===== src/rtl/mdl.sv =====
// Kernel register file with per-word write, read, shift-right-by-two and a
// multi-cycle clear sweep that stalls the request interface while it runs.
module mdl #(
  parameter int unsigned WIDTH      = 8,
  parameter int unsigned NUM_KERNEL = 8,
  parameter int unsigned AW         = 3
) (
  input  logic             clk,
  input  logic             rst,
  input  logic [2:0]       op,
  input  logic             op_valid,
  input  logic [AW-1:0]    addr,
  input  logic [WIDTH-1:0] din,
  output logic             op_ready,
  output logic [WIDTH-1:0] dout,
  output logic             dout_valid,
  output logic             busy,
  output logic             err
);

  localparam int unsigned NK = NUM_KERNEL;
  localparam int unsigned IW = (NK > 1) ? $clog2(NK) : 1;

  localparam logic [2:0] OP_SHR2  = 3'b001;
  localparam logic [2:0] OP_WRITE = 3'b010;
  localparam logic [2:0] OP_READ  = 3'b011;
  localparam logic [2:0] OP_CLEAR = 3'b100;

  typedef enum logic {ST_IDLE, ST_CLEAR} state_e;

  state_e           state_q, state_d;
  logic [IW-1:0]    pc_q, pc_d;
  logic [WIDTH-1:0] kernel [NK];
  logic             accept;
  logic             in_range;
  logic             word_op;
  logic [IW-1:0]    idx;

  assign op_ready = ~busy;
  assign accept   = op_valid & op_ready;
  assign in_range = 32'(addr) < NK;
  assign word_op  = (op == OP_WRITE) || (op == OP_READ) || (op == OP_SHR2);
  assign idx      = IW'(addr);

  // State and sweep-pointer registers
  always_ff @(posedge clk or posedge rst) begin
    if (rst) begin
      state_q <= ST_IDLE;
      pc_q    <= '0;
      busy    <= 1'b0;
    end else begin
      state_q <= state_d;
      pc_q    <= pc_d;
      busy    <= (state_d == ST_CLEAR);
    end
  end

  // Next state: the pointer stops at the last word and returns to zero
  always_comb begin
    state_d = state_q;
    pc_d    = pc_q;
    case (state_q)
      ST_IDLE: begin
        if (accept && (op == OP_CLEAR)) begin
          state_d = ST_CLEAR;
          pc_d    = '0;
        end
      end
      ST_CLEAR: begin
        if (pc_q == IW'(NK - 1)) begin
          state_d = ST_IDLE;
          pc_d    = '0;
        end else begin
          pc_d = pc_q + IW'(1);
        end
      end
      default: state_d = ST_IDLE;
    endcase
  end

  // Storage and response datapath
  always_ff @(posedge clk or posedge rst) begin
    if (rst) begin
      for (int k = 0; k < int'(NK); k++) kernel[k] <= '0;
      dout       <= '0;
      dout_valid <= 1'b0;
      err        <= 1'b0;
    end else begin
      dout_valid <= 1'b0;
      err        <= 1'b0;
      if (state_q == ST_CLEAR) begin
        kernel[pc_q] <= '0;
      end else if (accept) begin
        if (word_op && !in_range) begin
          err <= 1'b1;
        end else begin
          case (op)
            OP_WRITE: kernel[idx] <= din;
            OP_READ: begin
              dout       <= kernel[idx];
              dout_valid <= 1'b1;
            end
            OP_SHR2: kernel[idx] <= kernel[idx] >> 2;
            default: ;
          endcase
        end
      end
    end
  end

endmodule


===== config.mk =====
export PLATFORM = asap7
export DESIGN_NAME = mdl
export DESIGN_NICKNAME = d
export VERILOG_FILES = /design/src/rtl/mdl.sv
export SDC_FILE = /design/constraint.sdc
export NUM_CORES = 1
export LEC_CHECK = 0
export BUFFER_PORTS_ARGS = -buffer_cell BUFx2_ASAP7_75t_R
export CAP_MARGIN = 5
export CORE_ASPECT_RATIO = 2
export CORE_MARGIN = 2.5
export CORE_UTILIZATION = 63
export CORNER = TC
export CTS_CLUSTER_SIZE = 30
export DETAILED_ROUTE_END_ITERATION = 8
export PLACE_DENSITY = 0.93
export SLEW_MARGIN = 25
export SYNTH_ARGS = -nofsm -noshare
export SYNTH_HDL_FRONTEND = slang
export SYNTH_SLANG_ARGS = --single-unit

===== constraint.sdc =====
# times in ps, capacitances in fF
create_clock -name clk -period 420 [get_ports clk]
set_input_delay 84 -clock clk [delete_from_list [all_inputs] [get_ports clk]]
set_output_delay 84 -clock clk [all_outputs]
set_load 1 [all_outputs]

==> results of run 1 <==
-- critical path, delay by kind of cell (launching register included) --
kind / cells / cell delay, ps
AND/OR/NAND/NOR: 3 / 146
flip-flops: 1 / 99
AO/OA/AOI/OAI: 2 / 46
-- cell usage in the layout (no fill, tap or decap), types with 2 or more instances in the layout --
master,netlist,layout
AND2x2,14,14
AND3x1,45,45
AND4x1,3,3
AO21x1,25,25
AO21x2,26,26
AO31x2,6,6
AO32x1,11,11
AOI21x1,10,10
BUFx10,0,3
BUFx2,15,28
BUFx4,0,9
BUFx6f,4,2
BUFx8,0,2
DFFASRHQNx1,77,77
INVx1,78,77
INVx2,3,4
NAND2x1,34,34
NOR2x1,9,9
OA211x2,24,24
OA21x2,9,9
OAI21x1,7,7
OAI22x1,9,9
OR2x2,3,3
OR3x1,29,29
OR4x1,8,8
TIEHIx1,1,77
-- layout make-up --
cell class | instances | area share (%)
Tap cell | 104 | 4.20
Tie cell | 78 | 4.73
Timing Repair Buffer | 29 | 3.13
Clock inverter | 1 | 0.121
Multi-Input combinational cell | 278 | 39.6
Clock buffer | 15 | 2.71
Inverter | 82 | 5.09
Sequential cell | 77 | 40.4
-- stage by stage --
step,cells,utilization (%)
6_report,664,72.7
5_1_grt,664,72.7
4_1_cts,664,72.7
3_5_place_dp,648,70.6
3_3_place_gp,648,70.6
2_1_floorplan,542,-
-- registers in the layout (all words and copies together), names as in the netlist --
signal / count
pc_q: 3
dout_valid: 1
state_q: 1
dout: 8
kernel: 64
-- power groups by stage --
stage          clock network [uW]  logic [uW]  registers (uW)
6_report                      160         259             296
5_1_grt                       166         271             299
4_1_cts                       160         258             296
3_5_place_dp                    0         256             301
3_3_place_gp                    0         251             299
2_1_floorplan                   0         232             285
-- logic make-up (layout without fill, tap and decap cells) --
family / after synthesis / in the layout / synth area share, %
simple gates: 148 / 148 / 21.1
compound gates: 128 / 128 / 22.8
buf+inv: 109 / 127 / 10.2
flops: 77 / 77 / 45.3
other cells: 2 / 78 / 0.136
xor+xnor: 2 / 2 / 0.520
-- per-layer routing --
layer	vias to the layer above	share of wire, %
M1	1678	-
M2	2481	27
M3	422	58
M4	65	9.7
M5	2	5.6
M6	2	0
M7	-	0.071
-- path summary, 6_finish.rpt --
check / endpoint / slack (ps) / depth (start not counted)
max: kernel[60] / 105 / 5
min: kernel[46] / 45 / 2
max reg2reg: kernel[60] / 105 / 5
min reg2reg: dout[6] / 58 / 1
max in group asynchronous: kernel[31] / 260 / 3
min in group asynchronous: dout[1] / 50 / 2
==> impl_results.md, run 1 <==
* Min-Delay Path Class: in -> reg
* Max Freq at 3170 MHz
* M4 Usage GRT at 1.99%
* Postcts setup bufs at 0
* Wire length on M4 at 136 um
* Residual DRC at 0
* Via count at 4,650
* Crit-path max cell delay at 99 ps
* M3 WL at 808 um
* Fin. Hold Viols at 0
* P_int at 462 uW
* Post-Syn Instances at 466
* Cell taking the most area after synthesis: DFFASRHQNx1
* TritonCTS Buffers at 9
* Hold path start: din[6]
* Setup TNS at 0 ps
* # clock sinks at 77
* Row cnt at 52
* Final setup margin at 105 ps
* Mapped Area at 64.4 sq um
* Register area share after synthesis at 45.3%
* Hold_buf cts at 0
* Area Overhead vs Synth at 12.0%
* First-pass GRT wire length at 2.19 mm
* M2 Track Usage GR at 12.4%
* Pwr/cell area at 9920 mW/mm^2
* WL final at 1.41 mm
* Design Power at 716 uW
* Worst-path fanout max at 14
* Status: completed
* Crit start category: flop
* Setup crit end kind: flop
* Port Buf Inserts at 27
* CTS tree: built
* Die Y at 19.3 um
* Most Crowded Layer GR: M3
* Final setup violation count at 0
* Net switching power at 254 uW
* First-pass detailed-route iteration total at 4
* Yosys warnings at 1
* H-Tree Depth at 3
* WHS at 45.4 ps
* Number of synthesized register bits at 77
* Ys flop type: DFFASRHQNx1
* Avg Cell Area, Syn at 0.138 sq um
* M3 usage in global routing at 17.3%
* Crit path required time at 466 ps
* Unrepaired setup endpoints after global routing: no
* Slowest-stage cell, CP: DFFASRHQNx1
* DP Wirelength at 1.08 mm
* Die X at 12.2 um
* Fin area at 72.2 sq um
* Crit path cell chain: AND2x4 > NAND3x2 > OR4x1 > OAI21x1 > OA21x2
* Initial Util at 64.9%
* Top cells by area, synth: DFFASRHQNx1, AND3x1, INVx1
* Area of the multi-input gates at 28.6 sq um
* Total gr overflow at 0
* Logic pwr share at 36.2%
* DP Area at 70.1 sq um
* Maximum clock path buffer count at 2
* ANT cells at 0
* Pins Over Slew Limit at 0
* Largest net degree at the start of global routing at 73
* Post-synth top area share at 45.3%
* Vias in the first global route at 4,410
* Clk pwr share at 22.4%
* Crit path arrival time at 361 ps
* Final Critical Period at 315 ps
* Total Die Area at 235 sq um
* Fillers at 494
* Cell variety after synth at 34
* Starting DRC count in detailed routing at 168
* Most common cell in the netlist: INVx1
* Slew HR at 48.6%
* WL/cell at 2.12 um
* Switching part of the total power at 35.5%
* Reg2reg start: state_q
* Clock Latency Late Sink at 65 ps
* Root Buffer: BUFx4
* Part of the power in registers at 41.4%
* Final nets at 572
* Final Skew at 4.63 ps
* Max cap viols at 0
* Fraction of layout cells with a size suffix above 1 at 24.3%
* Most common library cells after synthesis: INVx1, DFFASRHQNx1, AND3x1
* Num ports at 29
* Peak VDD IR at 2.03 mV
* Worst-margin pin slew at 165 ps
* DR vias/cell at 7.00
* M2 wire length at 379 um
* Ys async rst share at 100%
* Core Box Area at 99.3 sq um
* Critical path class: reg -> reg
* Period utilization at 75.0%
* Final ANT Viol Nets at 0
* Worst-path clk slew at 24 ps
* Place WS at 89.0 ps
* Number of gates resized after CTS at 0
* Leakage dissipation at 0.0487 uW
* GP Congestion at 0.557
* GRT Util Overall at 7.27%
* CP startpoint: state_q
* FF/Latch Area at 29.2 sq um
Note: power is estimated with default switching activity, not from simulation.
==> run 2, diff against run 1 <==
CORE_UTILIZATION = 61   (was 63)
PLACE_DENSITY = 0.91   (was 0.93)
clock period = 300 ps   (was 420 ps; I/O delays follow)
==> run 2 against run 1 <==
  * Setup slack got worse by 75 ps
  * Combinational power rose by 44%
  * Hold slack got worse by 30 ps
  * Clock skew rose by 0.40 ps
  * Total power rose by 38%
  * Clock-buffer cell count fell by 1
  * Sequential power rose by 39%
  * Cell count rose by 2.0%
  * Sequential cell count did not move
  * Critical path type unchanged
==> impl_results.md, run 2 (synthesis gave the netlist of run 1 again) <==
* Status: completed (unchanged)
* GRT Util Overall at 7.23% (was 7.27%)
* Vias in the first global route at 4,285 (was 4,410)
* Die X at 12.3 um (was 12.2 um)
* Worst-path clk slew at 25 ps (was 24 ps)
* Most frequent cells in the layout: INVx1, DFFASRHQNx1, TIEHIx1, AND3x1, NAND2x1 (unchanged)
* Largest regs: kernel (64), dout (8), pc_q (3) (unchanged)
* CTS tree: built (unchanged)
* Total gr overflow at 0 (unchanged)
* Residual DRC at 0 (unchanged)
* Total Die Area at 240 sq um (was 235 sq um)
* M2 wire length at 403 um (was 379 um)
* Number of gates resized after CTS at 0 (unchanged)
* WL final at 1.41 mm (about the same)
* Worst r2r dst: kernel[10] (was kernel[60])
* R2R depth at 5 (unchanged)
* Worst-margin pin slew at 114 ps (was 165 ps)
* R2r setup slk at 30 ps (was 105 ps)
* Leakage dissipation at 0.0499 uW (was 0.0487 uW)
* Max cap viols at 0 (unchanged)
* Wire length on M4 at 136 um (unchanged)
* Final ANT Viol Nets at 0 (unchanged)
* Fin. Hold Viols at 0 (unchanged)
* # clock sinks at 77 (unchanged)
* GP Congestion at 0.570 (was 0.557)
* Final setup margin at 30.2 ps (was 105 ps)
* Final setup violation count at 0 (unchanged)
* Reg2reg start: state_q (unchanged)
* H-Tree Depth at 3 (unchanged)
* Via count at 4,694 (was 4,650)
* Port Buf Inserts at 27 (unchanged)
* WL/cell at 2.08 um (was 2.12 um)
* Peak VDD IR at 2.99 mV (was 2.03 mV)
* Clock Latency Late Sink at 64 ps (was 65 ps)
* Slew HR at 64.3% (was 48.6%)
* Pwr/cell area at 13,500 mW/mm^2 (was 9920 mW/mm^2)
* Crit path required time at 346 ps (was 466 ps)
* DR vias/cell at 6.93 (was 7.00)
* Pins Over Slew Limit at 0 (unchanged)
* Crit-path max cell delay at 75 ps (was 99 ps)
* Initial Util at 62.7% (was 64.9%)
* Starting DRC count in detailed routing at 160 (was 168)
* Final nets at 583 (was 572)
* Area Overhead vs Synth at 13.4% (was 12.0%)
* Unrepaired setup endpoints after global routing: no (unchanged)
* Postcts setup bufs at 0 (unchanged)
* Core Box Area at 103 sq um (was 99.3 sq um)
* Crit start category: flop (unchanged)
* Setup crit end kind: flop (unchanged)
* Num ports at 29 (unchanged)
* Largest net degree at the start of global routing at 32 (was 73)
* Max Freq at 3710 MHz (was 3170 MHz)
* Die Y at 19.5 um (was 19.3 um)
* Final Critical Period at 270 ps (was 315 ps)
* Number of flip-flops in the largest register at 64 (unchanged)
* Slowest-stage cell, CP: DFFASRHQNx1 (unchanged)
* Final Skew at 5.03 ps (was 4.63 ps)
* Period utilization at 89.9% (was 75.0%)
* Largest Register: kernel (unchanged)
* M3 WL at 819 um (was 808 um)
* Row cnt at 53 (was 52)
* First-pass detailed-route iteration total at 4 (unchanged)
* Worst-path fanout max at 9 (was 14)
* DP Wirelength at 1.11 mm (was 1.08 mm)
* Root Buffer: BUFx4 (unchanged)
* Fraction of layout cells with a size suffix above 1 at 25.7% (was 24.3%)
* Setup TNS at 0 ps (unchanged)
* Crit path cell chain: AND2x4 > NAND3x2 > OR4x1 > AND3x1 > AO21x2 (was AND2x4 > NAND3x2 > OR4x1 > OAI21x1 > OA21x2)
* TritonCTS Buffers at 9 (unchanged)
* First-pass GRT wire length at 2.24 mm (was 2.19 mm)
* Hold_buf cts at 0 (unchanged)
* Crit path arrival time at 316 ps (was 361 ps)
* Max Used Layer: M5 (was M7)
* ANT cells at 0 (unchanged)
* Place WS at 13.3 ps (was 89.0 ps)
* Min-Delay Path Class: in -> async (was in -> reg)
* Maximum clock path buffer count at 2 (unchanged)
* Critical path class: reg -> reg (unchanged)
run 2: report_power, final:
part / total (uW) / leakage, uW / internal (uW) / switching (uW)
Sequential: 410 / 0.0116 / 346 / 64.0
Clock: 205 / 0.00224 / 102 / 103
Combinational: 373 / 0.0361 / 183 / 190
Total: 988 / 0.0499 / 630 / 357
run 2: layout make-up:
cell class | count | area [sq um]
Sequential cell | 77 | 29.2
Timing Repair Buffer | 40 | 3.34
Tap cell | 106 | 3.09
Clock inverter | 2 | 0.160
Tie cell | 78 | 3.41
Clock buffer | 14 | 1.65
Inverter | 82 | 3.67
Fill cell | 503 | 29.7
Multi-Input combinational cell | 278 | 28.6
run 2: routing by layer:
metal	track usage (%)	up-vias
M1	-	1699
M2	13.6	2556
M3	17.1	390
M4	1.20	49
M5	2.64	0
M6	0	0
M7	0	-
run 2: how the worst max path moves through the flow:
stage	endpoint	slack (ps)	from
after detailed placement	kernel[20]	13	addr[0]
final	kernel[10]	30	state_q
after CTS	kernel[10]	35	state_q
after global placement	kernel[27]	16	addr[0]
after global routing	kernel[10]	27	state_q
after floorplan	kernel[56]	35	state_q
run 2: critical path, delay by kind of cell, from the launching register on:
kind	cells	cell delay, ps
and+or+nand+nor	4	154
DFF	1	75
AOI/OAI and AO/OA	1	18
run 2: through the flow:
step           std cells  hold WS, ps  utilization [%]  instance area (sq um)  total power (uW)
6_report             677         15.2             71.1                   73.1               988
3_3_place_gp         661         57.0             69.4                   71.3               775
4_1_cts              677         16.0             71.1                   73.1               985
2_1_floorplan        542         55.4                -                   67.8               724
3_5_place_dp         661         58.2             69.4                   71.3               786
5_1_grt              677         17.5             71.1                   73.1              1020
==> run 3, diff against run 2 <==
CELL_PAD_IN_SITES_DETAIL_PLACEMENT = 1   (was unset)
CELL_PAD_IN_SITES_GLOBAL_PLACEMENT = 2   (was unset)
CORE_UTILIZATION = 42   (was 61)
==> run 3 against run 2 <==
  * First-iteration DRC count fell by 13%
  * Setup slack got worse by 3.2 ps
  * Utilization fell by 22 points
  * Sequential share of layout area fell by 0.61 points
  * Clock-buffer cell count fell by 1
  * Critical path depth did not move
  * Routed wire length rose by 15%
  * Non-clock buffer count rose by 6
  * Sequential cell count did not move
  * Die area rose by 29%
  * Global-route usage fell by 0.91 points
  * Design area rose by 1.6%
  * Critical path type unchanged
==> impl_results.md, run 3 (synthesis gave the netlist of run 1 again) <==
* Postcts setup bufs at 0 (unchanged)
* M2 Track Usage GR at 11.3% (was 13.6%)
* Total Die Area at 310 sq um (was 240 sq um)
* Final setup violation count at 0 (unchanged)
* Starting DRC count in detailed routing at 139 (was 160)
* Critical path class: reg -> reg (unchanged)
* Max cap viols at 0 (unchanged)
* Crit path cell chain: AND2x4 > NAND3x2 > OR4x1 > AND3x1 > AO21x2 (unchanged)
* Worst-path fanout max at 9 (unchanged)
* Initial Util at 42.9% (was 62.7%)
* Place WS at 14.4 ps (was 13.3 ps)
* Hold_buf cts at 0 (unchanged)
* Clock Latency Late Sink at 66 ps (was 64 ps)
* Design Power at 981 uW (was 988 uW)
* Fin area at 74.2 sq um (was 73.1 sq um)
* Number of gates resized after CTS at 0 (unchanged)
* Port Buf Inserts at 27 (unchanged)
* Area Overhead vs Synth at 15.2% (was 13.4%)
* M4 Usage GRT at 1.57% (was 1.20%)
* R2R depth at 5 (unchanged)
* # clock sinks at 77 (unchanged)
* GRT Util Overall at 6.32% (was 7.23%)
* Total gr overflow at 0 (unchanged)
* Crit-path max cell delay at 78 ps (was 75 ps)
* WL/cell at 2.30 um (was 2.08 um)
* Worst-path clk slew at 25 ps (about the same)
* Fin. Hold Viols at 0 (unchanged)
* Setup crit end kind: flop (unchanged)
* Row cnt at 64 (was 53)
* WHS Path Cells at 2
* Min-Delay Path Class: in -> reg (was in -> async)
* H-Tree Depth at 3 (unchanged)
* CTS tree: built (unchanged)
* Final setup margin at 27.1 ps (was 30.2 ps)
* DR vias/cell at 6.65 (was 6.93)
* Worst-margin pin slew at 171 ps (was 114 ps)
* Most frequent cells in the layout: INVx1, DFFASRHQNx1, TIEHIx1, AND3x1, NAND2x1 (unchanged)
* Non-filler instance count after layout at 705 (was 677)
* Crit start category: flop (unchanged)
* Slowest-stage cell, CP: DFFASRHQNx1 (unchanged)
* Crit path required time at 347 ps (was 346 ps)
* DP Wirelength at 1.25 mm (was 1.11 mm)
* Max Freq at 3660 MHz (was 3710 MHz)
* Num ports at 29 (unchanged)
* Largest net degree at the start of global routing at 78 (was 32)
* Peak VDD IR at 3.20 mV (was 2.99 mV)
* First-pass GRT wire length at 2.49 mm (was 2.24 mm)
* DP Area at 72.6 sq um (was 71.3 sq um)
* Slew HR at 46.5% (was 64.3%)
* GP Congestion at 0.575 (was 0.570)
* Pwr/cell area at 13,200 mW/mm^2 (was 13,500 mW/mm^2)
* WL final at 1.62 mm (was 1.41 mm)
* Status: completed (unchanged)
* Die X at 13.8 um (was 12.3 um)
* Number of flip-flops in the largest register at 64 (unchanged)
* Root Buffer: BUFx4 (unchanged)
* Final Critical Period at 273 ps (was 270 ps)
* Leakage dissipation at 0.0507 uW (was 0.0499 uW)
* Largest regs: kernel (64), dout (8), pc_q (3) (unchanged)
* First-pass detailed-route iteration total at 5 (was 4)
* Fraction of layout cells with a size suffix above 1 at 26.5% (was 25.7%)
* Final ANT Viol Nets at 0 (unchanged)
* Core Box Area at 150 sq um (was 103 sq um)
* Residual DRC at 0 (unchanged)
* Unrepaired setup endpoints after global routing: no (unchanged)
* TritonCTS Buffers at 9 (unchanged)
* Period utilization at 91.0% (was 89.9%)
* M3 usage in global routing at 15.3% (was 17.1%)
* Placed Cells at 689 (was 661)
* Fillers at 1,026 (was 503)
* Final nets at 589 (was 583)
* ANT cells at 0 (unchanged)
* Crit path arrival time at 320 ps (was 316 ps)
* Vias in the first global route at 4,610 (was 4,285)
* Maximum clock path buffer count at 2 (unchanged)
* Most Crowded Layer GR: M3 (unchanged)
* Setup TNS at 0 ps (unchanged)
* Via count at 4,690 (was 4,694)
* Final Skew at 5.30 ps (was 5.03 ps)
* Die Y at 22.5 um (was 19.5 um)
* Largest Register: kernel (unchanged)
* Pins Over Slew Limit at 0 (unchanged)
[run 3: metrics by stage]
| step | hold WS, ps | util (%) |
|---|---|---|
| global placement | 57.1 | 48.3 |
| floorplan | 55.4 | - |
| CTS | 20.2 | 49.4 |
| global route | 17.6 | 49.4 |
| finish | 23.4 | 49.4 |
| detailed placement | 58.2 | 48.3 |
[run 3: routing by layer]
| metal | part of all wire [%] | up-vias | wire [um] |
|---|---|---|---|
| M7 | 0 | - | 0 |
| M6 | 0 | 0 | 0 |
| M5 | 2.8 | 0 | 46 |
| M4 | 6.9 | 34 | 111 |
| M3 | 58 | 227 | 934 |
| M2 | 33 | 2718 | 526 |
| M1 | - | 1711 | - |
[run 3: final cells by class]
class                      instances  area (sq um)  share of cell area, %
timing repair buffer              46          3.98                   5.36
tap                              128          3.73                   5.03
sequential                        77          29.2                   39.3
clock inverter                     3         0.219                  0.295
inverter                          82          3.67                   4.95
multi-input combinational        278          28.6                   38.5
clock buffer                      13          1.44                   1.94
tie                               78          3.41                   4.60
[run 3: path summary, 6_finish.rpt]
path	startpoint	to	slack, ps
setup / recovery	state_q	kernel[11]	27
setup reg to reg	state_q	kernel[11]	27
min in group asynchronous	rst	dout[0]	23
hold / removal	din[7]	kernel[55]	23
max in group asynchronous	rst	kernel[28]	219
hold reg to reg	dout[3]	dout[3]	58
[run 3: report_power, final]
group / switching, uW / internal (uW) / leakage, uW
logic: 193 / 184 / 0.0371
clock network: 106 / 89.4 / 0.00199
registers: 63.4 / 346 / 0.0116
[run 3: worst max-delay path: cells and delay by family, from the launching register on]
kind            cells  cell delay [ps]
simple gates        4              157
compound gates      1               17
flops               1               78
